===== config.mk =====
export PLATFORM = ihp-sg13g2
export DESIGN_NAME = deserialize_flat
export DESIGN_NICKNAME = d
export VERILOG_FILES = /design/src/rtl/deserialize_pkg.sv /design/src/rtl/deserialize_if.sv /design/src/rtl/deserialize.sv /design/src/flat_wrapper.sv
export SDC_FILE = /design/constraint.sdc
export NUM_CORES = 1
export LEC_CHECK = 0
export ABC_AREA = 1
export BUFFER_PORTS_ARGS = -buffer_cell sg13g2_buf_2
export CAP_MARGIN = 10
export CORE_ASPECT_RATIO = 1.75
export CORE_MARGIN = 30
export CORE_UTILIZATION = 45
export CTS_CLUSTER_DIAMETER = 30
export DETAILED_ROUTE_END_ITERATION = 10
export PLACE_DENSITY_LB_ADDON = 0.08
export REMOVE_ABC_BUFFERS = 1
export SKIP_LAST_GASP = 1
export SLEW_MARGIN = 20
export SYNTH_ARGS = -nofsm -noshare
export SYNTH_HDL_FRONTEND = slang
export SYNTH_SLANG_ARGS = --single-unit

===== constraint.sdc =====
create_clock -name clk -period 1.3 [get_ports clk]
set_input_delay 0.065 -clock clk [delete_from_list [all_inputs] [get_ports clk]]
set_output_delay 0.065 -clock clk [all_outputs]
set_load 0.02 [all_outputs]

===== src/rtl/deserialize_pkg.sv =====
// Shared beat-packing helpers for the serialize/deserialize argument path.
// Both sides derive tag width and field offsets from here so the packing always agrees.
package deserialize_pkg;

  localparam int unsigned DATA_LSB = 0;

  function automatic int unsigned tag_width(input int unsigned argn);
    return $clog2(argn);
  endfunction

  function automatic int unsigned beat_width(input int unsigned argw, input int unsigned argn);
    return tag_width(argn) + argw;
  endfunction

  function automatic int unsigned tag_msb(input int unsigned argw, input int unsigned argn);
    return beat_width(argw, argn) - 1;
  endfunction

  function automatic int unsigned tag_lsb(input int unsigned argw);
    return argw;
  endfunction

endpackage


===== src/rtl/deserialize_if.sv =====
// Argument-in / result-out handshake bundle for deserialize.
interface deserialize_if #(
  parameter int unsigned ARGW = 16,
  parameter int unsigned ARGN = 2
);
  import deserialize_pkg::*;

  localparam int unsigned TAGW = tag_width(ARGN);

  logic                   arg_stb;
  logic [TAGW+ARGW-1:0]   arg_dat;
  logic                   arg_rdy;
  logic                   res_stb;
  logic [ARGN*ARGW-1:0]   res_dat;
  logic                   res_rdy;
  logic                   err_stb;

  modport master (
    output arg_stb, arg_dat, res_rdy,
    input  arg_rdy, res_stb, res_dat, err_stb
  );

  modport slave (
    input  arg_stb, arg_dat, res_rdy,
    output arg_rdy, res_stb, res_dat, err_stb
  );

endinterface


===== src/rtl/deserialize.sv =====
// Gathers tagged argument beats into ARGN slots and emits the full vector once every slot
// is filled; out-of-range tags are dropped with a one-cycle error pulse.
module deserialize
  import deserialize_pkg::*;
#(
  parameter int unsigned ARGW = 16,
  parameter int unsigned ARGN = 2
) (
  input  logic           clk,
  input  logic           rst,
  deserialize_if.slave   bus
);

  localparam int unsigned TAGW    = tag_width(ARGN);
  localparam int unsigned TAG_MSB = tag_msb(ARGW, ARGN);
  localparam int unsigned TAG_LSB = tag_lsb(ARGW);

  logic [ARGW-1:0]      r_slot [ARGN];
  logic [ARGN-1:0]      r_msk;
  logic                 r_res_stb;
  logic [ARGN*ARGW-1:0] r_res_dat;
  logic                 r_err_stb;

  logic [TAGW-1:0]      w_tag;
  logic [ARGW-1:0]      w_word;
  logic                 w_in_range;
  logic [ARGN-1:0]      w_hit;
  logic                 w_dup;
  logic                 w_last;
  logic                 w_out_free;
  logic                 w_arg_rdy;
  logic                 w_acc;
  logic                 w_load;
  logic [ARGN*ARGW-1:0] w_merged;

  assign w_tag      = bus.arg_dat[TAG_MSB:TAG_LSB];
  assign w_word     = bus.arg_dat[DATA_LSB +: ARGW];
  assign w_in_range = 32'(w_tag) < ARGN;

  always_comb begin
    w_hit = '0;
    for (int n = 0; n < int'(ARGN); n++) begin
      w_hit[n] = w_in_range && (w_tag == TAGW'(n));
    end
  end

  assign w_dup      = |(r_msk & w_hit);
  assign w_last     = ((r_msk | w_hit) == {ARGN{1'b1}}) && (w_hit != '0);
  assign w_out_free = ~r_res_stb | bus.res_rdy;

  // Only the completing beat (or a duplicate tag) ever waits on the output.
  always_comb begin
    w_arg_rdy = 1'b1;
    if (w_in_range) begin
      if (w_dup) begin
        w_arg_rdy = 1'b0;
      end else if (w_last) begin
        w_arg_rdy = w_out_free;
      end
    end
  end

  assign w_acc  = bus.arg_stb & w_arg_rdy;
  assign w_load = w_acc & w_last;

  // The completing word bypasses the slot store straight into the result.
  always_comb begin
    w_merged = '0;
    for (int n = 0; n < int'(ARGN); n++) begin
      w_merged[n*ARGW +: ARGW] = w_hit[n] ? w_word : r_slot[n];
    end
  end

  always_ff @(posedge clk) begin
    for (int n = 0; n < int'(ARGN); n++) begin
      if (w_acc && w_hit[n]) begin
        r_slot[n] <= w_word;
      end
    end
  end

  always_ff @(posedge clk) begin
    if (rst) begin
      r_msk     <= '0;
      r_res_stb <= 1'b0;
      r_res_dat <= '0;
      r_err_stb <= 1'b0;
    end else begin
      r_err_stb <= w_acc & ~w_in_range;
      if (w_load) begin
        r_res_dat <= w_merged;
        r_res_stb <= 1'b1;
        r_msk     <= '0;
      end else begin
        if (w_acc) begin
          r_msk <= r_msk | w_hit;
        end
        if (r_res_stb && bus.res_rdy) begin
          r_res_stb <= 1'b0;
        end
      end
    end
  end

  assign bus.arg_rdy = w_arg_rdy;
  assign bus.res_stb = r_res_stb;
  assign bus.res_dat = r_res_dat;
  assign bus.err_stb = r_err_stb;

endmodule


===== src/flat_wrapper.sv =====
// flat-port wrapper written by rule: the top's interface ports become plain ports
module deserialize_flat import deserialize_pkg::*;
#(
  parameter int unsigned ARGW = 16,
  parameter int unsigned ARGN = 2
)
  (clk, rst, bus_arg_stb, bus_arg_dat, bus_res_rdy, bus_arg_rdy, bus_res_stb, bus_res_dat, bus_err_stb);
  deserialize_if #(.ARGW(ARGW), .ARGN(ARGN)) bus_i ();
  input  logic clk;
  input  logic rst;
  input wire logic [$bits(bus_i.arg_stb)-1:0] bus_arg_stb;
  input wire logic [$bits(bus_i.arg_dat)-1:0] bus_arg_dat;
  input wire logic [$bits(bus_i.res_rdy)-1:0] bus_res_rdy;
  output wire logic [$bits(bus_i.arg_rdy)-1:0] bus_arg_rdy;
  output wire logic [$bits(bus_i.res_stb)-1:0] bus_res_stb;
  output wire logic [$bits(bus_i.res_dat)-1:0] bus_res_dat;
  output wire logic [$bits(bus_i.err_stb)-1:0] bus_err_stb;
  assign bus_i.arg_stb = bus_arg_stb;
  assign bus_i.arg_dat = bus_arg_dat;
  assign bus_i.res_rdy = bus_res_rdy;
  assign bus_arg_rdy = bus_i.arg_rdy;
  assign bus_res_stb = bus_i.res_stb;
  assign bus_res_dat = bus_i.res_dat;
  assign bus_err_stb = bus_i.err_stb;
  deserialize #(.ARGW(ARGW), .ARGN(ARGN)) u_core (.clk(clk), .rst(rst), .bus(bus_i));
endmodule

==> summary.txt, run 1 <==
Outcome
  – Outcome: finished, violations left
  – Failing checks: max-fanout violations

Synthesis
  – Top-area cell type share of the netlist area: 56.9%
  – Post-Syn Area: 0.00577 mm²
  – Largest cells by area after synthesis: dfrbpq_1 (57%), nand2_1 (13%), inv_1 (8.0%)
  – Ys flop type: dfrbpq_1
  – Post-synthesis area per instance: 14.8 µm²
  – Yosys top cell by area: dfrbpq_1
  – Most common cell in the synthesized netlist: nand2_1
  – Number of synthesized register bits: 67
  – Register area share after synthesis: 56.9%
  – Most frequent cells after synthesis: nand2_1 (102), inv_1 (85), dfrbpq_1 (67), a21oi_1 (35), nand4_1 (34)
  – Post-synth cell types: 17
  – YS warnings: 1
  – Post-Synthesis Cells: 390

STA
  – Pins over their fanout limit: 1
  – Final min period: 1.17 ns
  – Slew margin rel.: 91.6%
  – RSZ-0062 raised after global routing: false
  – Setup TNS: 0 ns
  – Final Hold Vio Count: 0
  – Final setup viols: 0
  – Final period utilization: 90.0%
  – Min Hold Slack: 0.0755 ns
  – Slew Viols, Final: 0
  – Worst slew pin tran: 0.210 ns
  – Worst Clk Skew: 0.00299 ns
  – Maximum clock frequency: 854 MHz

Global route
  – Total global routing overflow: 0
  – Metal4 usage: 0.0291%
  – Initial antenna violation count: 0
  – Metal3 GRT Util: 8.44%
  – First-pass GRT wire length: 18.1 mm
  – GR peak layer: Metal2
  – Largest net degree at the start of global routing: 17
  – GRT Metal2 Usage: 13.4%
  – Total track usage: 5.34%
  – Vias in the first global route: 2,748

CTS
  – Clk Latency, worst-skew pair: 0.29 ns
  – CTS root buf: buf_8
  – # H-tree levels: 4
  – Post-CTS setup buffers: 0
  – CTS tree: done
  – Reg clk slew, reported paths: 0.03 ns
  – Clock Path Buffers: 2
  – Clock sinks: 67
  – Cts bufs inserted: 17

Floorplan
  – Die Wd: 146 µm
  – Row count: 39
  – Die area: 0.0305 mm²
  – Ports: 56
  – Tap Count: 0
  – Initial Util: 46.1%
  – Die span in y: 210 µm
  – CORE AREA: 0.0125 mm²

Final layout
  – Area delta synth->final: 33.8%
  – Fillers: 709
  – Final net count: 568
  – Share of cells above drive strength 1: 15.2%
  – # diodes: 0
  – Final core occ: 61.6%

Worst setup path
  – CP max FO: 8
  – CP Class: register to register
  – Worst reg-to-reg path cell count: 7
  – Critical path data arrival time: 1.33 ns
  – CP required: 1.46 ns
  – Critical Path Source Type: register
  – CP endpoint kind: register

Detailed routing
  – Vias: 2,687
  – Metal2 Routed Length: 6.44 mm
  – Vias per cell: 4.82
  – DR WL Metal3: 4.99 mm
  – Final ANT Viol Nets: 0
  – DR WL/cell: 21.0 µm
  – Drt pass-1 iters: 4
  – DRC Markers: 0
  – DRT iter0 DRCs: 88
  – Final WL: 11.7 mm
  – Wire length on Metal4: 259 µm

Power
  – Worst IR Drop VDD: 7.31 mV
  – Leak: 0.340 µW
  – Pwr dens: 807 mW/mm²

Place
  – DP HPWL: 9.14 mm
  – Routability cong.: 0.506
  – PortBufs: 54

Worst hold path
  – HP Class: input port to register
  – Hold path depth: 5

Flow run
  – Max-cap violations: 0
metal layers:
metal	vias up	share of wire, %
Metal1	1503	-
Metal3	52	43
Metal5	-	0
Metal4	0	2.2
Metal2	1132	55
where the power goes:
group	internal, µW	switching [µW]	total (µW)
registers	3040	41.5	3080
clock network	1870	743	2610
logic	202	340	541
layout make-up:
type                    instances  area, µm²  share of cell area [%]
flip-flops and latches         67       3280                    42.5
repair buffers                 97        869                    11.3
multi-input cells             209       1780                    23.0
clock inverters                13       70.8                   0.917
clock buffers                  17        749                    9.71
tie cells                      68        494                    6.39
inverters                      87        477                    6.18
through the flow:
stage               cells  setup slack (ns)  power, µW  area (µm²)
global placement      526            0.0798       3620        6850
finish                558             0.129       6230        7720
detailed placement    526            0.0600       3640        6850
floorplan             431             -1.04       3420        6030
global route          558           0.00272       6430        7720
CTS                   558            0.0467       6280        7710
critical path: stages, from the launching register on:
cell	delay, ns
dfrbpq_1	0.19
nand2_1	0.05
nand2_1	0.10
a21oi_2	0.09
nand3_1	0.20
inv_2	0.11
buf_1	0.21
a21oi_1	0.11
cell usage in the layout, fill, tap and decap left out, drive strengths merged:
cell type / n
buf: 112
nand2: 102
inv: 100
dfrbpq: 67
tiehi: 67
a21oi: 36
nand4: 34
nand2b: 32
nor2: 2
dlygate4sd3: 2
nor2b: 1
o21ai: 1
nand3: 1
tielo: 1
state kept, by name, indices dropped and copies added (netlist names):
name                flops
u_core.r_msk            2
u_core.bus.res_stb      1
bus_res_dat            32
u_core.r_slot          32
logic make-up after synthesis:
kind of cell	share of synthesized area, %
other	0.252
DFF	56.9
AOI/OAI and AO/OA	5.91
and+or+nand+nor	24.9
buffers and inverters	12.1
worst paths after layout:
| check | from | end | slack, ns |
|---|---|---|---|
| setup / recovery | u_core.r_msk[1]$_SDFFE_PP0P_ | bus_res_dat[5]$_SDFFE_PP0P_ | 0.13 |
| hold / removal | bus_arg_dat[11] | u_core.r_slot[0][27]$_DFF_P_ | 0.08 |
| setup reg to reg | u_core.r_msk[1]$_SDFFE_PP0P_ | bus_res_dat[5]$_SDFFE_PP0P_ | 0.13 |
| hold reg to reg | u_core.r_msk[1]$_SDFFE_PP0P_ | u_core.r_msk[1]$_SDFFE_PP0P_ | 0.31 |
what timing repair did:
| item | 4_1_cts | 5_1_grt |
|---|---|---|
| resized for setup | 1 | 5 |
| endpoints found under the hold margin | 1 | 0 |
| hold buffers | 2 | 0 |
| gates cloned | 0 | 0 |
| endpoints found under the setup margin | 1 | 12 |
Note: power is estimated with default switching activity, not from simulation.
==> run 2, diff against run 1 <==
--- a/config.mk
+++ b/config.mk
@@ -10,8 +10,7 @@
 export CAP_MARGIN = 10
 export CORE_ASPECT_RATIO = 1.75
 export CORE_MARGIN = 30
-export CORE_UTILIZATION = 45
-export CTS_CLUSTER_DIAMETER = 30
+export CORE_UTILIZATION = 56
 export DETAILED_ROUTE_END_ITERATION = 10
 export PLACE_DENSITY_LB_ADDON = 0.08
 export REMOVE_ABC_BUFFERS = 1
==> summary.txt, run 2 (synthesized netlist as in run 1, its figures left out) <==
Outcome
  – Outcome: finished, violations left (unchanged)
  – Failing checks: max-fanout violations (unchanged)

STA
  – Final setup viols: 0 (unchanged)
  – Min Hold Slack: 0.0201 ns (was 0.0755 ns)
  – Pins over their fanout limit: 1 (unchanged)
  – Final min period: 1.23 ns (was 1.17 ns)
  – Worst slew pin tran: 0.232 ns (was 0.210 ns)
  – Final period utilization: 94.5% (was 90.0%)
  – Setup TNS: 0 ns (unchanged)
  – Worst Clk Skew: 0.00493 ns (was 0.00299 ns)
  – Maximum clock frequency: 814 MHz (was 854 MHz)
  – Slew Viols, Final: 0 (unchanged)
  – Slew margin rel.: 90.7% (was 91.6%)
  – Final Hold Vio Count: 0 (unchanged)

Place
  – Placed Cells: 521 (was 526)
  – Routability cong.: 0.509 (was 0.506)
  – DP HPWL: 8.96 mm (was 9.14 mm)
  – PortBufs: 54 (unchanged)

Final layout
  – Final net count: 563 (was 568)
  – Most frequent cells in the layout: nand2_1 (102), inv_1 (98), dfrbpq_1 (67), tiehi (67), buf_2 (57) (was nand2_1 (102), inv_1 (98), dfrbpq_1 (67), tiehi (67), buf_2 (60))
  – Share of cells above drive strength 1: 14.5% (was 15.2%)
  – Register area: 0.00328 mm² (unchanged)
  – # diodes: 0 (unchanged)
  – Fillers: 505 (was 709)
  – Final std cells w/o fill: 553 (was 558)
  – Area delta synth->final: 26.8% (was 33.8%)
  – Most common cell after layout, fill and taps aside: nand2_1 (unchanged)
  – Area of the multi-input gates: 0.00178 mm² (unchanged)

Worst setup path
  – Top Family by Delay on Critical Path: buffers and inverters (was simple AND/OR/NAND/NOR gates)
  – CP max FO: 8 (unchanged)
  – Critical Path Source Type: register (unchanged)
  – R2r setup slk: 0.07 ns (was 0.13 ns)
  – CP most frequent cell: nand2_1 (unchanged)
  – CP endpoint kind: register (unchanged)
  – CP max stage cell: buf_1 (unchanged)
  – CP cell instances: nand2_1 > nand2_1 > a21oi_2 > nand3_1 > inv_2 > buf_1 > a21oi_1 (unchanged)
  – CP required: 1.51 ns (was 1.46 ns)
  – CP Buf/Inv Count: 2 (unchanged)
  – Critical path data arrival time: 1.44 ns (was 1.33 ns)
  – CP Class: register to register (unchanged)
  – Largest stage delay on the critical path: 0.21 ns (about the same)

Global route
  – Total track usage: 6.18% (was 5.34%)
  – First-pass GRT wire length: 17.6 mm (was 18.1 mm)
  – Total global routing overflow: 0 (unchanged)
  – Vias in the first global route: 2,764 (was 2,748)
  – Largest net degree at the start of global routing: 17 (unchanged)
  – Initial antenna violation count: 0 (unchanged)

CTS
  – Post-CTS setup buffers: 0 (unchanged)
  – Clock sinks: 67 (unchanged)
  – Reg clk slew, reported paths: 0.03 ns (about the same)
  – CTS root buf: buf_4 (was buf_8)
  – # H-tree levels: 4 (unchanged)
  – Cts bufs inserted: 17 (unchanged)
  – Clk Latency, worst-skew pair: 0.33 ns (was 0.29 ns)
  – CTS tree: done (unchanged)
  – Clock Path Buffers: 2 (unchanged)

Detailed routing
  – Final WL: 11.3 mm (was 11.7 mm)
  – DRT iter0 DRCs: 102 (was 88)
  – DR WL/cell: 20.5 µm (was 21.0 µm)
  – DRC Markers: 0 (unchanged)
  – Final ANT Viol Nets: 0 (unchanged)
  – Vias: 2,696 (was 2,687)
  – Vias per cell: 4.88 (was 4.82)
  – Drt pass-1 iters: 4 (unchanged)

Floorplan
  – Ports: 56 (unchanged)
  – Die Wd: 137 µm (was 146 µm)
  – Initial Util: 57.1% (was 46.1%)
  – CORE AREA: 0.0101 mm² (was 0.0125 mm²)
  – Tap Count: 0 (unchanged)
  – Die span in y: 194 µm (was 210 µm)
  – Die area: 0.0266 mm² (was 0.0305 mm²)
  – Row count: 35 (was 39)

Power
  – Worst IR Drop VDD: 12.4 mV (was 7.31 mV)
  – Final Total Pwr: 5160 µW (was 6230 µW)
  – Leak: 0.210 µW (was 0.340 µW)
  – Pwr dens: 705 mW/mm² (was 807 mW/mm²)

Worst hold path
  – HP Class: input port to register (unchanged)

Flow run
  – Max-cap violations: 0 (unchanged)
## run 2: changes by cell type in the layout (fill, tap and decap cells not counted), sizes merged
cell  previous run  this run
buf            112       107
## run 2: layer usage
metal,vias to the layer above,part of all wire [%],track usage [%],routed length (µm)
Metal1,1487,-,-,-
Metal2,1161,58,17.1,6620
Metal3,44,39,8.58,4450
Metal4,4,2.1,0,236
Metal5,-,0.19,0,22
## run 2: area by class of cell
cell class	instances	area share (%)
timing repair buffer	92	11.2
clock buffer	17	5.36
clock inverter	13	0.967
sequential	67	44.9
inverter	87	6.52
multi-input combinational	209	24.3
tie	68	6.75
## run 2: path summary, 6_finish.rpt
check        depth (start not counted)                      endpoint                    startpoint
max                                  7  bus_res_dat[19]$_SDFFE_PP0P_  u_core.r_msk[1]$_SDFFE_PP0P_
min                                  5  u_core.r_slot[0][18]$_DFF_P_                bus_arg_dat[2]
max reg2reg                          7  bus_res_dat[19]$_SDFFE_PP0P_  u_core.r_msk[1]$_SDFFE_PP0P_
min reg2reg                          2  u_core.r_msk[1]$_SDFFE_PP0P_  u_core.r_msk[1]$_SDFFE_PP0P_
## run 2: timing repair
action / in CTS / in global routing
resized for setup: 2 / 1
pin swaps: 0 / 1
hold buffers: 2 / 0
endpoints found under the setup margin: 1 / 3
endpoints found under the hold margin: 1 / 0
## run 2: power by group
| group | switching (µW) | total, µW | internal [µW] |
|---|---|---|---|
| sequential | 44.5 | 3080 | 3030 |
| combinational | 338 | 535 | 197 |
| clock | 590 | 1550 | 956 |
| total | 973 | 5160 | 4190 |
## run 2: worst register-to-register path: stages, from the launching register on
cell	delay [ns]
dfrbpq_1	0.20
nand2_1	0.05
nand2_1	0.10
a21oi_2	0.10
nand3_1	0.18
inv_2	0.17
buf_1	0.21
a21oi_1	0.11
## run 2: stage by stage
| stage | cell area [µm²] | setup slack, ns | util [%] |
|---|---|---|---|
| after floorplan | 6030 | -1.04 | - |
| after global placement | 6810 | 0.147 | 67.5 |
| after detailed placement | 6810 | 0.0601 | 67.5 |
| after CTS | 7310 | 0.0281 | 72.4 |
| after global routing | 7320 | -0.00115 | 72.5 |
| final | 7320 | 0.0710 | 72.5 |
==> run 3, diff against run 2 <==
--- a/config.mk
+++ b/config.mk
@@ -9,7 +9,6 @@
 export BUFFER_PORTS_ARGS = -buffer_cell sg13g2_buf_2
 export CAP_MARGIN = 10
 export CORE_ASPECT_RATIO = 1.75
-export CORE_MARGIN = 30
 export CORE_UTILIZATION = 56
 export DETAILED_ROUTE_END_ITERATION = 10
 export PLACE_DENSITY_LB_ADDON = 0.08
==> constraint.sdc (replaced) <==
create_clock -name clk -period 1.3 [get_ports clk]
set_input_delay 0.26 -clock clk [delete_from_list [all_inputs] [get_ports clk]]
set_output_delay 0.26 -clock clk [all_outputs]
set_load 0.02 [all_outputs]
==> summary.txt, run 3 (synthesized netlist as in run 1, its figures left out) <==
STA
  – Final period utilization: 90.0% (was 94.5%)
  – Slew margin rel.: 91.4% (was 90.7%)
  – Worst Clk Skew: 0.00402 ns (was 0.00493 ns)
  – Slew Viols, Final: 0 (unchanged)
  – Final Hold Vio Count: 0 (unchanged)
  – Worst slew pin tran: 0.216 ns (was 0.232 ns)
  – Min Hold Slack: 0.0570 ns (was 0.0201 ns)
  – Final setup viols: 0 (unchanged)
  – Final min period: 1.17 ns (was 1.23 ns)
  – RSZ-0062 raised after global routing: false
  – Pins over their fanout limit: 1 (unchanged)
  – Maximum clock frequency: 854 MHz (was 814 MHz)

Detailed routing
  – Vias: 2,688 (was 2,696)
  – DRT iter0 DRCs: 160 (was 102)
  – Final ANT Viol Nets: 0 (unchanged)
  – Final WL: 10.5 mm (was 11.3 mm)
  – DRC Markers: 0 (unchanged)
  – DR WL/cell: 18.8 µm (was 20.5 µm)
  – Drt pass-1 iters: 4 (unchanged)
  – Vias per cell: 4.83 (was 4.88)

Final layout
  – # diodes: 0 (unchanged)
  – Most frequent cells in the layout: nand2_1 (102), inv_1 (98), dfrbpq_1 (67), tiehi (67), buf_2 (62) (was nand2_1 (102), inv_1 (98), dfrbpq_1 (67), tiehi (67), buf_2 (57))
  – Fillers: 469 (was 505)
  – Most common cell after layout, fill and taps aside: nand2_1 (unchanged)
  – Final std cells w/o fill: 556 (was 553)
  – Final net count: 566 (was 563)
  – Area delta synth->final: 28.1% (was 26.8%)
  – Share of cells above drive strength 1: 16.5% (was 14.5%)

Worst setup path
  – Critical Path Source Type: register (unchanged)
  – CP Class: register to output port (was register to register)
  – CP endpoint kind: output port (was register)
  – Critical path data arrival time: 0.91 ns (was 1.44 ns)
  – R2r setup slk: 0.14 ns (was 0.07 ns)
  – CP max FO: 4 (was 8)
  – CP required: 1.04 ns (was 1.51 ns)

Power
  – Sequential Power Share: 59.6% (was 59.7%)
  – Sw frac: 18.8% (was 18.9%)
  – Pint: 4190 µW (about the same)
  – Net Switching: 971 µW (was 973 µW)
  – Worst IR Drop VDD: 6.30 mV (was 12.4 mV)
  – Pwr dens: 699 mW/mm² (was 705 mW/mm²)
  – Comb pwr share: 10.4% (about the same)
  – Leak: 0.214 µW (was 0.210 µW)
  – Final Total Pwr: 5170 µW (was 5160 µW)
  – Clock Power Share: 30.0% (about the same)

CTS
  – Clk Latency, worst-skew pair: 0.33 ns (about the same)
  – CTS tree: done (unchanged)
  – Cts bufs inserted: 17 (unchanged)
  – Reg clk slew, reported paths: 0.03 ns (about the same)
  – # H-tree levels: 4 (unchanged)
  – # hold bufs at CTS: 0 (was 2)
  – Clock Path Buffers: 2 (unchanged)
  – CTS root buf: buf_4 (unchanged)
  – Post-CTS setup buffers: 0 (unchanged)
  – Clock sinks: 67 (unchanged)

Global route
  – Vias in the first global route: 2,723 (was 2,764)
  – Largest net degree at the start of global routing: 17 (unchanged)
  – First-pass GRT wire length: 17.0 mm (was 17.6 mm)
  – Total global routing overflow: 0 (unchanged)
  – Total track usage: 8.31% (was 6.18%)
  – Initial antenna violation count: 0 (unchanged)

Floorplan
  – Ports: 56 (unchanged)
  – Die Wd: 112 µm (was 137 µm)
  – Tap Count: 0 (unchanged)
  – Die span in y: 169 µm (was 194 µm)
  – Die area: 0.0189 mm² (was 0.0266 mm²)
  – Row count: 35 (unchanged)
  – CORE AREA: 0.0101 mm² (unchanged)
  – Initial Util: 57.1% (unchanged)

Place
  – Routability cong.: 0.472 (was 0.509)
  – DP HPWL: 8.10 mm (was 8.96 mm)
  – Placed Cells: 526 (was 521)
  – PortBufs: 54 (unchanged)

Outcome
  – Outcome: finished, violations left (unchanged)
  – Failing checks: max-fanout violations (unchanged)

Flow run
  – Max-cap violations: 0 (unchanged)

Worst hold path
  – HP Class: input port to register (unchanged)
run 3: cell types whose count changed in the layout (fill, tap and decap cells not counted), sizes merged:
cell	before	now
dlygate4sd3	2	0
buf	107	112
run 3: per-stage QoR:
| step | util [%] | setup WS, ns | setup TNS, ns | instance area, µm² |
|---|---|---|---|---|
| global route | 73.2 | 0.000994 | 0 | 7390 |
| detailed placement | 68.6 | -0.0376 | -0.205 | 6920 |
| finish | 73.2 | 0.130 | 0 | 7390 |
| global placement | 68.6 | -0.00626 | -0.00626 | 6920 |
| CTS | 73.1 | 0.0852 | 0 | 7380 |
| floorplan | - | -1.19 | -40.43 | 6030 |
run 3: cell type report:
| cell class | instances | area, µm² | area share (%) |
|---|---|---|---|
| tie cells | 68 | 494 | 6.68 |
| inverters | 87 | 477 | 6.46 |
| flip-flops and latches | 67 | 3280 | 44.4 |
| repair buffers | 95 | 894 | 12.1 |
| clock inverters | 13 | 70.8 | 0.958 |
| multi-input cells | 209 | 1780 | 24.1 |
| clock buffers | 17 | 392 | 5.30 |
run 3: worst paths after layout:
kind                            cells past startpoint                         endpoint                          from
worst max-delay path                                4                      bus_arg_rdy  u_core.r_msk[1]$_SDFFE_PP0P_
worst max register to register                      8      bus_res_dat[9]$_SDFFE_PP0P_  u_core.r_msk[1]$_SDFFE_PP0P_
worst min register to register                      2     u_core.r_msk[1]$_SDFFE_PP0P_  u_core.r_msk[1]$_SDFFE_PP0P_
worst min-delay path                                2  u_core.bus.res_stb$_SDFFE_PP0P_                           rst
run 3: metal layers:
layer	routed length (µm)	share of wire, %	track usage (%)
Metal5	0	0	0
Metal4	378	3.6	0
Metal3	4080	39	11.1
Metal2	6010	57	23.6
run 3: repair_timing:
action | in CTS | in global routing
setup endpoints to repair | 0 | 3
endpoints found under the hold margin | 0 | 0
gates resized for setup | 0 | 1
run 3: critical path, cell delays in order (launching register included):
cell and delay, ns:
dfrbpq_1 0.19, nand2_1 0.05, nand2_1 0.10, a21oi_2 0.12, buf_2 0.13
run 3: power groups by stage:
stage	Combinational, µW	Sequential [µW]	Clock (µW)
after floorplan	299	3120	0
after global placement	521	3100	0
after detailed placement	533	3100	0
after CTS	540	3080	1570
after global routing	615	3090	1680
final	539	3080	1550
